==> config.mk <==
export PLATFORM = ihp-sg13g2
export DESIGN_NAME = control_unit_flat
export DESIGN_NICKNAME = d
export VERILOG_FILES = /design/src/rtl/control_unit_if.sv /design/src/rtl/control_unit.sv /design/src/flat_wrapper.sv
export SDC_FILE = /design/constraint.sdc
export NUM_CORES = 1
export LEC_CHECK = 0
export BUFFER_PORTS_ARGS = -buffer_cell sg13g2_buf_2
export CORE_MARGIN = 35
export CORE_UTILIZATION = 48
export CTS_BUF_LIST = sg13g2_buf_16
export DETAILED_ROUTE_END_ITERATION = 16
export GPL_ROUTABILITY_DRIVEN = 0
export GPL_TIMING_DRIVEN = 0
export PLACE_DENSITY = 0.83
export SLEW_MARGIN = 20
export SYNTH_ARGS = -nofsm -noshare
export SYNTH_HDL_FRONTEND = slang
export SYNTH_SLANG_ARGS = --single-unit
==> constraint.sdc <==
create_clock -name clk -period 1.03 [get_ports clk]
set_clock_uncertainty 0.05 [all_clocks]
set_input_delay 0.1545 -clock clk [delete_from_list [all_inputs] [get_ports clk]]
set_output_delay 0.1545 -clock clk [all_outputs]
set_load 0.02 [all_outputs]
==> src/rtl/control_unit_if.sv <==
// Instruction-memory fetch bus between the control unit (master) and the instruction store (slave).
interface control_unit_if;
    logic        imem_req;
    logic [7:0]  imem_addr;
    logic        imem_valid;
    logic [15:0] imem_data;

    modport master (output imem_req, imem_addr, input imem_valid, imem_data);
    modport slave  (input imem_req, imem_addr, output imem_valid, imem_data);
endinterface

==> src/rtl/control_unit.sv <==
// Multi-cycle instruction sequencer: fetches 16-bit words, decodes them and issues
// one-cycle ALU / register-file / illegal strobes.
//
//   state     | meaning
//   FETCH     | request word at pc, wait for imem_valid
//   DECODE    | register selects/immediate presented, no strobes
//   EXECUTE   | alu_en, reg_we (STOREI/DELETE), illegal, or jump/halt
//   WRITEBACK | reg_we for ALU-class results
//   HALTED    | parked until reset
module control_unit (
    input  logic                  clk,
    input  logic                  reset,
    control_unit_if.master        imem,
    output logic                  alu_en,
    output logic [3:0]            alu_op,
    output logic [1:0]            src_a,
    output logic [1:0]            src_b,
    output logic                  reg_we,
    output logic [1:0]            reg_waddr,
    output logic [1:0]            wdata_sel,
    output logic [3:0]            imm,
    output logic [7:0]            pc,
    output logic                  illegal,
    output logic                  halted
);

    typedef enum logic [2:0] {
        FETCH     = 3'd0,
        DECODE    = 3'd1,
        EXECUTE   = 3'd2,
        WRITEBACK = 3'd3,
        HALTED    = 3'd4
    } state_t;

    localparam logic [3:0] OP_STOREI = 4'b1000;
    localparam logic [3:0] OP_JUMP   = 4'b1001;
    localparam logic [3:0] OP_DELETE = 4'b1010;
    localparam logic [3:0] OP_HALT   = 4'b1111;

    state_t      state;
    logic [15:0] ir;
    logic [7:0]  pc_q;
    logic        req_q;
    logic        alu_en_q;
    logic        reg_we_q;
    logic        illegal_q;
    logic        halted_q;
    logic [3:0]  op;

    assign op = ir[15:12];

    // Strobes are registered one transition ahead so they line up with the state they belong to.
    always_ff @(posedge clk) begin
        if (reset) begin
            state     <= FETCH;
            ir        <= 16'h0000;
            pc_q      <= 8'h00;
            req_q     <= 1'b1;
            alu_en_q  <= 1'b0;
            reg_we_q  <= 1'b0;
            illegal_q <= 1'b0;
            halted_q  <= 1'b0;
        end else begin
            case (state)
                FETCH: begin
                    if (imem.imem_valid) begin
                        ir    <= imem.imem_data;
                        pc_q  <= pc_q + 8'd1;
                        req_q <= 1'b0;
                        state <= DECODE;
                    end
                end
                DECODE: begin
                    state     <= EXECUTE;
                    alu_en_q  <= ~op[3];
                    reg_we_q  <= (op == OP_STOREI) || (op == OP_DELETE);
                    illegal_q <= (op >= 4'b1011) && (op <= 4'b1110);
                end
                EXECUTE: begin
                    alu_en_q  <= 1'b0;
                    reg_we_q  <= 1'b0;
                    illegal_q <= 1'b0;
                    if (!op[3]) begin
                        reg_we_q <= 1'b1;
                        state    <= WRITEBACK;
                    end else if (op == OP_HALT) begin
                        halted_q <= 1'b1;
                        state    <= HALTED;
                    end else begin
                        if (op == OP_JUMP) begin
                            pc_q <= ir[7:0];
                        end
                        req_q <= 1'b1;
                        state <= FETCH;
                    end
                end
                WRITEBACK: begin
                    reg_we_q <= 1'b0;
                    req_q    <= 1'b1;
                    state    <= FETCH;
                end
                HALTED: begin
                    state <= HALTED;
                end
                default: begin
                    req_q <= 1'b1;
                    state <= FETCH;
                end
            endcase
        end
    end

    // Destination and write source come straight from IR; reg_we alone qualifies them.
    always_comb begin
        wdata_sel = 2'b00;
        if (op == OP_STOREI) begin
            wdata_sel = 2'b01;
        end else if (op == OP_DELETE) begin
            wdata_sel = 2'b10;
        end
    end

    assign reg_waddr      = op[3] ? ir[11:10] : ir[7:6];
    assign alu_op         = op;
    assign src_a          = ir[11:10];
    assign src_b          = ir[9:8];
    assign imm            = ir[3:0];
    assign pc             = pc_q;
    assign imem.imem_req  = req_q;
    assign imem.imem_addr = pc_q;
    assign alu_en         = alu_en_q;
    assign reg_we         = reg_we_q;
    assign illegal        = illegal_q;
    assign halted         = halted_q;

endmodule

==> src/flat_wrapper.sv <==
// flat-port wrapper written by rule: the top's interface ports become plain ports
module control_unit_flat 
  (clk, reset, alu_en, alu_op, src_a, src_b, reg_we, reg_waddr, wdata_sel, imm, pc, illegal, halted, imem_imem_req, imem_imem_addr, imem_imem_valid, imem_imem_data);
  control_unit_if imem_i ();
  input  logic clk;
  input  logic reset;
  output logic alu_en;
  output logic [3:0] alu_op;
  output logic [1:0] src_a;
  output logic [1:0] src_b;
  output logic reg_we;
  output logic [1:0] reg_waddr;
  output logic [1:0] wdata_sel;
  output logic [3:0] imm;
  output logic [7:0] pc;
  output logic illegal;
  output logic halted;
  output wire logic [$bits(imem_i.imem_req)-1:0] imem_imem_req;
  output wire logic [$bits(imem_i.imem_addr)-1:0] imem_imem_addr;
  input wire logic [$bits(imem_i.imem_valid)-1:0] imem_imem_valid;
  input wire logic [$bits(imem_i.imem_data)-1:0] imem_imem_data;
  assign imem_imem_req = imem_i.imem_req;
  assign imem_imem_addr = imem_i.imem_addr;
  assign imem_i.imem_valid = imem_imem_valid;
  assign imem_i.imem_data = imem_imem_data;
  control_unit u_core (.clk(clk), .reset(reset), .imem(imem_i), .alu_en(alu_en), .alu_op(alu_op), .src_a(src_a), .src_b(src_b), .reg_we(reg_we), .reg_waddr(reg_waddr), .wdata_sel(wdata_sel), .imm(imm), .pc(pc), .illegal(illegal), .halted(halted));
endmodule
==> results.md, run 1 <==
- Share of Yosys cell area claimed by the top area cell type: 0.474
- Num Clock Sinks: 32
- Number of design-rule violations left by the first detailed-router iteration: 309
- Cells after Synth: 225
- Pin count of the biggest net entering global routing: 9
- Reported leakage power: 139 nW
- Number of iterations in the first detailed-routing pass: 4
- Pins over their fanout limit: 0
- Top_reg_cell synth: sg13g2_dfrbpq_1
- Final Setup Violations: 31
- Initial antenna violation count: 0
- Maximum vdd ir drop: 9.93 mV
- Actual slew at the worst max-slew pin: 0.263 ns
- Per-instance average area after synthesis: 14.7 um^2
- Crit-path max FO: 4
- Library cell with the largest summed area after synthesis: sg13g2_dfrbpq_1
- Number of levels the H-tree was split into: 3
- Share of post-route cells with drive strength above 1: 0.398
- Total clock buffers created by CTS: 9
- Detailed-route wire length: 11.3 mm
- Worst rel slew slack: 0.895
- Core region area: 6550 um^2
- Total number of tap cells: 0
- Smallest setup slack after layout: -0.197 ns
- Count of cell types in the netlist: 31
- Final hold viol count: 0
- Max Buffers Root-to-Sink: 2
- DRC violations left: 0
- Minimum period implied by the final worst setup slack: 1.23 ns
- Crit path arrival time: 1.21 ns
- Synthesis Warnings: 1
- Cell Pwr Density: 808 nW/um^2
- Via density: 5.86
- Die outline height: 153 um
- Number of nets at the end of the flow: 385
- Worst endpoint required time: 1.02 ns
- Layout area overhead: 61.0%
- Number of flip-flops and latches in the synthesized netlist: 32
- Max-cap violations: 0
- Overflow left after global routing: 0
- Status: finished with violations
- Category of the critical setup timing path: reg2reg
- Total inserted antenna cells: 0
- Number of buffers added on ports: 54
- Post-placement cell area: 4120 um^2
- Critical path endpoint category: flip-flop
- Class of the worst hold path: in2reg
- Antenna-violating nets left: 0
- Startpoint type of the worst setup path: flip-flop
- Upper clock frequency limit: 815 MHz
- Max-slew violation total from the final report: 0
- Final period util: 1.19
- Total routing resource utilization after global routing: 0.0561
- Synthesized area: 3310 um^2
- Total via count after detailed routing: 2164
- Routed wirelength normalized by instance count: 30.5 um
- Clock insertion delay at the later pin of the skew report: 0.16 ns
- Biggest area contributors in the synthesized netlist: sg13g2_dfrbpq_1 47%, sg13g2_a21oi_1 9.1%, sg13g2_nand2_1 8.6%
- Via count of the first global-routing pass: 1939
- Site row count: 21
- Post-layout instance area: 5330 um^2
- Number of primary I/O pins: 56
- Area enclosed by the die boundary: 23400 um^2
- Worst hold-check slack: 0.118 ns
- Clock tree root buffer cell: sg13g2_buf_16
- Clock Pin Slew Worst Setup and Hold Paths: 0.02 ns
- Unrepaired setup endpoints after global routing: true
- HPWL after detailed placement: 6.52 mm
- Violations in the final reports: setup timing
- Hold buffer count at cts: 0
- Die span in x: 153 um
- TritonCTS clock tree: done
- Starting density of the core: 0.505
- Wire length of the first global-routing pass: 14.5 mm
- Filler cell count: 222
- Sequential share of the synthesized area: 0.474
## through the flow
step           power (mW)  setup TNS (ns)  cells   util  setup WS [ns]
5_1_grt              4.39           -4.95    369  0.813         -0.263
2_1_floorplan        2.11         -0.0162    256      -        -0.0162
4_1_cts              4.17           -1.02    359  0.771        -0.0785
3_5_place_dp         2.28          -11.18    323  0.629         -0.620
3_3_place_gp         2.25           -2.48    310  0.615         -0.200
6_report             4.30           -3.59    369  0.813         -0.197
## metal layers
metal	track usage	wire length [um]	vias up
Metal5	0	20	-
Metal4	0.00410	1140	4
Metal3	0.0779	4340	169
Metal2	0.150	5780	977
Metal1	-	-	1014
## critical path, stage by stage, from the launching register on
cell	delay, ns
sg13g2_dfrbpq_2	0.19
sg13g2_buf_8	0.08
sg13g2_buf_16	0.06
sg13g2_nor2b_2	0.03
sg13g2_nor2b_2	0.09
sg13g2_buf_2	0.10
sg13g2_a221oi_1	0.20
sg13g2_a21oi_1	0.15
sg13g2_or3_1	0.15
## power breakdown
| part | internal [mW] | switching [mW] | total (mW) |
|---|---|---|---|
| Sequential | 1.79 | 0.0472 | 1.83 |
| Clock | 1.28 | 0.487 | 1.77 |
| Combinational | 0.346 | 0.357 | 0.702 |
| Total | 3.41 | 0.891 | 4.30 |
## synth_stat cells, drive strengths merged (2+ instances only)
master,instances
nand2,39
buf,34
a21oi,33
dfrbpq,32
nor2,12
o21ai,12
and2,10
nor3,10
inv,7
nor2b,7
nand4,4
a22oi,3
mux2,3
nand2b,3
nand3b,3
a221oi,2
nand3,2
or2,2
## cell families (layout without fill, tap and decap cells)
logic type	count (synthesis)	in the layout	synth area share
other	1	32	0.00219
AND/OR/NAND/NOR	96	96	0.252
buffers and inverters	41	154	0.104
flip-flops	32	32	0.474
AO/OA/AOI/OAI	51	51	0.146
XOR/XNOR	1	1	0.00439
multiplexers	3	3	0.0176
## cell type report
type | count | area (um^2) | share of cell area
multi-input cells | 151 | 1560 | 0.294
flip-flops and latches | 32 | 1580 | 0.297
tie cells | 32 | 232 | 0.0436
inverters | 7 | 38.1 | 0.00716
repair buffers | 101 | 1160 | 0.219
clock buffers | 9 | 408 | 0.0767
plain buffers | 32 | 310 | 0.0583
clock inverters | 5 | 27.2 | 0.00511
## sequential cells by signal, summed over array words and instances (netlist names)
signal and cells:
u_core.state 3, u_core.illegal 1, u_core.ir 16, u_core.reg_we 1, u_core.alu_en 1, u_core.imem.imem_req 1, u_core.imem.imem_addr 8, u_core.halted 1
## cells in the final DEF (no fill, tap or decap)
| cell type | n |
|---|---|
| sg13g2_nor4_2 | 1 |
| sg13g2_nor2b_2 | 4 |
| sg13g2_nand2b_1 | 3 |
| sg13g2_inv_1 | 12 |
| sg13g2_buf_16 | 13 |
| sg13g2_nor2b_1 | 3 |
| sg13g2_buf_2 | 64 |
| sg13g2_or3_1 | 1 |
| sg13g2_a21oi_1 | 17 |
| sg13g2_buf_4 | 4 |
| sg13g2_and4_1 | 1 |
| sg13g2_buf_8 | 13 |
| sg13g2_a21oi_2 | 16 |
| sg13g2_nand2_2 | 18 |
| sg13g2_nand2_1 | 21 |
| sg13g2_a22oi_1 | 3 |
| sg13g2_nor2_2 | 3 |
| sg13g2_a21o_1 | 1 |
| sg13g2_nor3_2 | 1 |
| sg13g2_mux2_1 | 1 |
| sg13g2_buf_1 | 48 |
| sg13g2_nand4_1 | 4 |
| sg13g2_or2_1 | 2 |
| sg13g2_mux2_2 | 2 |
| sg13g2_and2_2 | 1 |
| sg13g2_dfrbpq_1 | 25 |
| sg13g2_tiehi | 32 |
| sg13g2_xnor2_1 | 1 |
| sg13g2_and3_1 | 1 |
| sg13g2_and2_1 | 9 |
| sg13g2_nor3_1 | 9 |
| sg13g2_nor2_1 | 9 |
| sg13g2_nand3_1 | 2 |
| sg13g2_o21ai_1 | 12 |
| sg13g2_dfrbpq_2 | 7 |
| sg13g2_a221oi_1 | 2 |
| sg13g2_nand3b_1 | 3 |
## final timing paths
path                                 from                                end  slack [ns]  cells past startpoint
max          u_core.state[2]$_SDFFE_PP0P_  u_core.imem.imem_req$_SDFFE_PP1P_       -0.20                      8
min                    imem_imem_data[12]         u_core.ir[12]$_SDFFE_PP0P_        0.12                      3
max reg2reg  u_core.state[2]$_SDFFE_PP0P_  u_core.imem.imem_req$_SDFFE_PP1P_       -0.20                      8
min reg2reg    u_core.halted$_SDFFE_PP0P_         u_core.halted$_SDFFE_PP0P_        0.25                      2
## repair_timing
| item | 4_1_cts | 5_1_grt |
|---|---|---|
| pin swaps | 36 | 30 |
| setup endpoints to repair | 33 | 34 |
| setup buffers | 27 | 13 |
| gates resized for setup | 64 | 41 |
No activity file was read; power rests on OpenSTA's default activity.
==> run 2, diff against run 1 <==
CORE_ASPECT_RATIO = 0.6   (was not set)
==> results.md, run 2 (synthesis results as in run 1) <==
- Num Clock Sinks: 32 (unchanged)
- Cell Pwr Density: 798 nW/um^2 (-1.2%)
- Number of primary I/O pins: 56 (unchanged)
- Minimum period implied by the final worst setup slack: 1.23 ns (+0.00136 ns)
- Category of the critical setup timing path: reg2reg
- Detailed-route wire length: 12.3 mm (+8.7%)
- Worst rel slew slack: 0.888 (-0.00734)
- Overflow left after global routing: 0 (unchanged)
- Slowest stage cell on the critical path: sg13g2_dfrbpq_1
- HPWL after detailed placement: 6.94 mm (+6.4%)
- Total via count after detailed routing: 2251 (+4.0%)
- Total clock buffers created by CTS: 9 (unchanged)
- Clock insertion delay at the later pin of the skew report: 0.16 ns (about the same)
- Pins over their fanout limit: 0 (unchanged)
- Maximum vdd ir drop: 10.3 mV (+3.2%)
- Violations in the final reports: setup timing
- Startpoint type of the worst setup path: flip-flop
- DRC violations left: 0 (unchanged)
- Number of levels the H-tree was split into: 3 (unchanged)
- Class of the worst hold path: in2reg
- Worst hold-check slack: 0.121 ns (+0.00260 ns)
- Total routing resource utilization after global routing: 0.0599 (+0.00382)
- Cell-internal power: 3.46 mW (+1.2%)
- Share of total power in the clock network: 0.407 (-0.004)
- Routed wirelength normalized by instance count: 33.0 um (+8.1%)
- Core region area: 6470 um^2 (-1.2%)
- Critical path, cell by cell: and4_1, nand2_1, nor3_1, o21ai_1, a21oi_1
- Site row count: 16 (-24%)
- Total length of routed Metal3 wires: 5.45 mm (+26%)
- Register share of total power: 0.419 (-0.007)
- Leading cell type in the layout, fill and taps excluded: sg13g2_buf_2
- Critical path endpoint category: flip-flop
- Reported leakage power: 126 nW (-9.3%)
- Total inserted antenna cells: 0 (unchanged)
- Detail Route Metal4 WL: 1.22 mm (+7.3%)
- Switch Pwr: 0.949 mW (+6.5%)
- Final hold viol count: 0 (unchanged)
- Clock tree root buffer cell: sg13g2_buf_16
- Number of iterations in the first detailed-routing pass: 4 (unchanged)
- Max-slew violation total from the final report: 0 (unchanged)
- Crit path arrival time: 1.20 ns (about the same)
- Crit path buf inv count: 0 (-3)
- Actual slew at the worst max-slew pin: 0.282 ns (+0.0184 ns)
- Upper clock frequency limit: 814 MHz (-0.11%)
- Sum of routed wire segments on Metal2: 5.56 mm (-3.7%)
- Hold buffer count at cts: 0 (unchanged)
- Max Buffers Root-to-Sink: 2 (unchanged)
- Smallest setup slack after layout: -0.198 ns (-0.00136 ns)
- Category of cells accounting for the largest share of critical-path delay: simple AND/OR/NAND/NOR gates
- Crit-path max FO: 5 (+1)
- Via density: 6.07 (+3.5%)
- Pin count of the biggest net entering global routing: 9 (unchanged)
- Part of the power in combinational logic: 0.174 (+0.011)
- Total Neg Setup Slack: -2.83 ns (+0.767 ns)
- Status: finished with violations
- Starting density of the core: 0.511 (+0.00622)
- Wire length of the first global-routing pass: 15.6 mm (+8.1%)
- Clock Pin Slew Worst Setup and Hold Paths: 0.02 ns (about the same)
- Final Setup Violations: 32 (+3.2%)
- Die span in x: 177 um (+16%)
- Worst endpoint required time: 1.00 ns (-0.02 ns)
- TritonCTS clock tree: done
- Switching share of total power: 0.215 (+0.00853)
- Initial antenna violation count: 0 (unchanged)
- Commonest cells after routing, fill and taps aside: 58 x sg13g2_buf_2, 52 x sg13g2_buf_1, 32 x sg13g2_tiehi
- Max-cap violations: 0 (unchanged)
- Area enclosed by the die boundary: 23800 um^2 (+1.6%)
- Final period util: 1.19 (+0.00132)
- Die outline height: 134 um (-12%)
- Share of post-route cells with drive strength above 1: 0.453 (+0.0545)
- Biggest cell delay along the critical path: 0.24 ns (+0.04 ns)
- Via count of the first global-routing pass: 2140 (+10%)
- Unrepaired setup endpoints after global routing: true
- Total number of tap cells: 0 (unchanged)
- Max reg flops: 16 (unchanged)
- Antenna-violating nets left: 0 (unchanged)
- Number of buffers added on ports: 54 (unchanged)
- Number of design-rule violations left by the first detailed-router iteration: 221 (-28%)
- Biggest register: u_core.ir
- Number of nets at the end of the flow: 385 (unchanged)
- Layout area overhead: 66.8%
## run 2: changes by cell type in the layout (fill, tap and decap cells not counted), moves of 2 or more
cell and change:
sg13g2_nor2_2 +4, sg13g2_inv_1 +2, sg13g2_nor3_1 -5, sg13g2_a21oi_1 -3, sg13g2_buf_16 +2, sg13g2_nor2_1 -4, sg13g2_buf_1 +4, sg13g2_buf_2 -6
sg13g2_nor3_2 +5, sg13g2_nand2_2 +13, sg13g2_a21oi_2 +3, sg13g2_nand2_1 -13
## run 2: repair_timing
| item | 4_1_cts | 5_1_grt |
|---|---|---|
| setup endpoints to repair | 34 | 36 |
| gates resized for setup | 82 | 46 |
| setup buffers | 31 | 10 |
| pin swaps | 37 | 30 |
## run 2: worst register-to-register path: stages, from the launching register on
cell and delay [ns]:
sg13g2_dfrbpq_1 0.24, sg13g2_and4_1 0.23, sg13g2_nand2_1 0.15, sg13g2_nor3_1 0.19, sg13g2_o21ai_1 0.11, sg13g2_a21oi_1 0.12
## run 2: layout make-up
cell class	count	area, um^2
Sequential cell	32	1580
Inverter	7	38.1
Clock buffer	9	408
Tie cell	32	232
Fill cell	198	956
Clock inverter	7	38.1
Timing Repair Buffer	101	1200
Multi-Input combinational cell	151	1680
Buffer	32	339
## run 2: layer usage
metal   track usage  part of all wire  vias up
Metal1            -                 -     1022
Metal2        0.140              0.45     1051
Metal4      0.00168             0.099        2
Metal3        0.102              0.44      176
Metal5            0            0.0020        -
## run 2: power groups by stage
stage                     Combinational [mW]  Sequential (mW)  Clock [mW]
after global placement                 0.406             1.84           0
after detailed placement               0.441             1.84           0
final                                  0.768             1.85        1.79
after CTS                              0.648             1.83        1.78
after global routing                   0.810             1.85        1.85
after floorplan                        0.263             1.84           0
## run 2: path summary, 6_finish.rpt
check	from	end	slack, ns	cells after the start
min reg2reg	u_core.halted$_SDFFE_PP0P_	u_core.halted$_SDFFE_PP0P_	0.25	2
min	imem_imem_data[3]	u_core.ir[3]$_SDFFE_PP0P_	0.12	3
max reg2reg	u_core.imem.imem_addr[3]$_SDFFE_PP0P_	u_core.imem.imem_addr[5]$_SDFFE_PP0P_	-0.20	5
max	u_core.imem.imem_addr[3]$_SDFFE_PP0P_	u_core.imem.imem_addr[5]$_SDFFE_PP0P_	-0.20	5
## run 2: through the flow
stage	utilization	total power, mW	instance area (um^2)	instances	setup WS [ns]
2_1_floorplan	-	2.11	3540	256	-0.0162
3_3_place_gp	0.622	2.25	4030	310	-0.186
3_5_place_dp	0.637	2.28	4120	323	-0.578
4_1_cts	0.817	4.26	5290	365	-0.0972
5_1_grt	0.852	4.51	5520	371	-0.264
6_report	0.852	4.40	5520	371	-0.198
==> run 3, diff against run 2 <==
MAX_ROUTING_LAYER = Metal4   (was not set)
==> results.md, run 3 (synthesis results as in run 1) <==
- Clock insertion delay at the later pin of the skew report: 0.16 ns (about the same)
- Number of design-rule violations left by the first detailed-router iteration: 226 (+2.3%)
- Switching share of total power: 0.215 (-0.000598)
- Crit-path max FO: 6 (+1)
- Maximum vdd ir drop: 10.5 mV (+2.0%)
- Commonest cells after routing, fill and taps aside: 58 x sg13g2_buf_2, 52 x sg13g2_buf_1, 32 x sg13g2_tiehi
- Leading cell type in the layout, fill and taps excluded: sg13g2_buf_2
- Routed wirelength normalized by instance count: 32.9 um (-0.50%)
- Worst endpoint required time: 1.00 ns (about the same)
- Area enclosed by the die boundary: 23800 um^2 (unchanged)
- Via density: 5.91 (-2.6%)
- Number of primary I/O pins: 56 (unchanged)
- Overflow left after global routing: 0 (unchanged)
- Minimum period implied by the final worst setup slack: 1.22 ns (-0.00672 ns)
- Unrepaired setup endpoints after global routing: true
- Pins over their fanout limit: 0 (unchanged)
- Sum of routed wire segments on Metal2: 5.57 mm (about the same)
- Cell Pwr Density: 798 nW/um^2 (about the same)
- Clock Pin Slew Worst Setup and Hold Paths: 0.02 ns (about the same)
- Timing startpoint of the critical path: u_core.ir[12]$_SDFFE_PP0P_
- Register-to-register setup slack: -0.19 ns (about the same)
- Share of post-route cells with drive strength above 1: 0.450 (-0.00270)
- Die outline height: 134 um (unchanged)
- Share of total power in the clock network: 0.407 (about the same)
- Biggest register: u_core.ir
- Critical path endpoint category: flip-flop
- Register share of total power: 0.419 (about the same)
- Final hold viol count: 0 (unchanged)
- Total clock buffers created by CTS: 9 (unchanged)
- Smallest setup slack after layout: -0.191 ns (+0.00672 ns)
- Actual slew at the worst max-slew pin: 0.281 ns (-0.000646 ns)
- Via count of the first global-routing pass: 2155 (+0.70%)
- Pin count of the biggest net entering global routing: 9 (unchanged)
- Total number of tap cells: 0 (unchanged)
- Category of the critical setup timing path: reg2reg
- Crit path arrival time: 1.19 ns (about the same)
- Detail Route Metal4 WL: 1.22 mm (+0.49%)
- Total inserted antenna cells: 0 (unchanged)
- Total length of routed Metal3 wires: 5.40 mm (-0.81%)
- Clock tree root buffer cell: sg13g2_buf_16
- Number of iterations in the first detailed-routing pass: 4 (unchanged)
- Number of nets at the end of the flow: 385 (unchanged)
- Reported leakage power: 125 nW (-0.99%)
- Overall power after layout: 4.40 mW (about the same)
- Wire length of the first global-routing pass: 15.7 mm (+0.33%)
- Launch point of the worst reg-to-reg path: u_core.ir[12]$_SDFFE_PP0P_
- Switch Pwr: 0.946 mW (-0.37%)
- Worst rel slew slack: 0.888 (about the same)
- Die span in x: 177 um (unchanged)
- TritonCTS clock tree: done
- Max Buffers Root-to-Sink: 2 (unchanged)
- Upper clock frequency limit: 819 MHz (+0.55%)
- Cell-internal power: 3.46 mW (about the same)
- Initial antenna violation count: 0 (unchanged)
- Hold buffer count at cts: 0 (unchanged)
- Number of buffers added on ports: 54 (unchanged)
- Part of the power in combinational logic: 0.174 (about the same)
- Max-slew violation total from the final report: 0 (unchanged)
- Antenna-violating nets left: 0 (unchanged)
- Status: finished with violations
- Final period util: 1.19 (-0.00653)
- Class of the worst hold path: in2reg
- Num Clock Sinks: 32 (unchanged)
- Max reg flops: 16 (unchanged)
- Detailed-route wire length: 12.2 mm (-0.50%)
- Site row count: 16 (unchanged)
- Max-cap violations: 0 (unchanged)
- Total Neg Setup Slack: -2.71 ns (+0.113 ns)
- HPWL after detailed placement: 6.94 mm (unchanged)
- Core region area: 6470 um^2 (unchanged)
- Total routing resource utilization after global routing: 0.0830 (+0.0231)
- Filler cell count: 205 (+3.5%)
- Violations in the final reports: setup timing
- Layout area overhead: 66.7% (about the same)
- Number of levels the H-tree was split into: 3 (unchanged)
- Startpoint type of the worst setup path: flip-flop
- Total via count after detailed routing: 2193 (-2.6%)
- Final Setup Violations: 30 (-6.3%)
- DRC violations left: 0 (unchanged)
- Hold Crit Start: imem_imem_data[13]
- Starting density of the core: 0.511 (unchanged)
==> run 3: metrics by stage <==
| stage | std cells | hold WS, ns | setup slack [ns] | area, um^2 | util |
|---|---|---|---|---|---|
| after global placement | 310 | 0.225 | -0.186 | 4030 | 0.622 |
| after global routing | 371 | 0.115 | -0.264 | 5510 | 0.852 |
| after CTS | 365 | 0.0950 | -0.0972 | 5290 | 0.817 |
| final | 371 | 0.122 | -0.191 | 5510 | 0.852 |
| after floorplan | 256 | 0.210 | -0.0162 | 3540 | - |
| after detailed placement | 323 | 0.239 | -0.578 | 4120 | 0.637 |
==> run 3: final cells by class <==
cell class	instances	area, um^2	share of cell area
repair buffers	101	1200	0.218
inverters	7	38.1	0.00691
multi-input cells	151	1680	0.304
clock inverters	7	38.1	0.00691
flip-flops and latches	32	1580	0.286
clock buffers	9	408	0.0740
plain buffers	32	339	0.0615
tie cells	32	232	0.0421
==> run 3: power by group through the flow <==
| stage | Sequential [mW] | Combinational, mW | Clock [mW] |
|---|---|---|---|
| 2_1_floorplan | 1.84 | 0.263 | 0 |
| 3_3_place_gp | 1.84 | 0.406 | 0 |
| 3_5_place_dp | 1.84 | 0.441 | 0 |
| 4_1_cts | 1.83 | 0.648 | 1.78 |
| 5_1_grt | 1.85 | 0.808 | 1.85 |
| 6_report | 1.84 | 0.767 | 1.79 |
==> run 3: timing repair <==
item                       in CTS  in global routing
setup buffers                  31                 11
pin swaps                      37                 30
setup endpoints to repair      34                 36
resized for setup              82                 45
==> run 3: routing by layer <==
layer   share of wire  track usage  up-vias
Metal5              0            -        -
Metal4           0.10      0.00224        0
Metal3           0.44        0.102      176
Metal2           0.46        0.140     1001
Metal1              -            -     1016
==> run 3: critical path, stage by stage (launching register included) <==
cell             delay (ns)
sg13g2_dfrbpq_1        0.24
sg13g2_nor2b_2         0.17
sg13g2_nand4_1         0.14
sg13g2_buf_2           0.12
sg13g2_and2_2          0.12
sg13g2_o21ai_1         0.13
sg13g2_a21oi_1         0.11
==> run 3: worst paths after layout <==
kind / to / cells past startpoint
hold / removal: u_core.ir[13]$_SDFFE_PP0P_ / 3
setup / recovery: u_core.imem.imem_addr[5]$_SDFFE_PP0P_ / 6
hold reg to reg: u_core.ir[9]$_SDFFE_PP0P_ / 2
setup reg to reg: u_core.imem.imem_addr[5]$_SDFFE_PP0P_ / 6
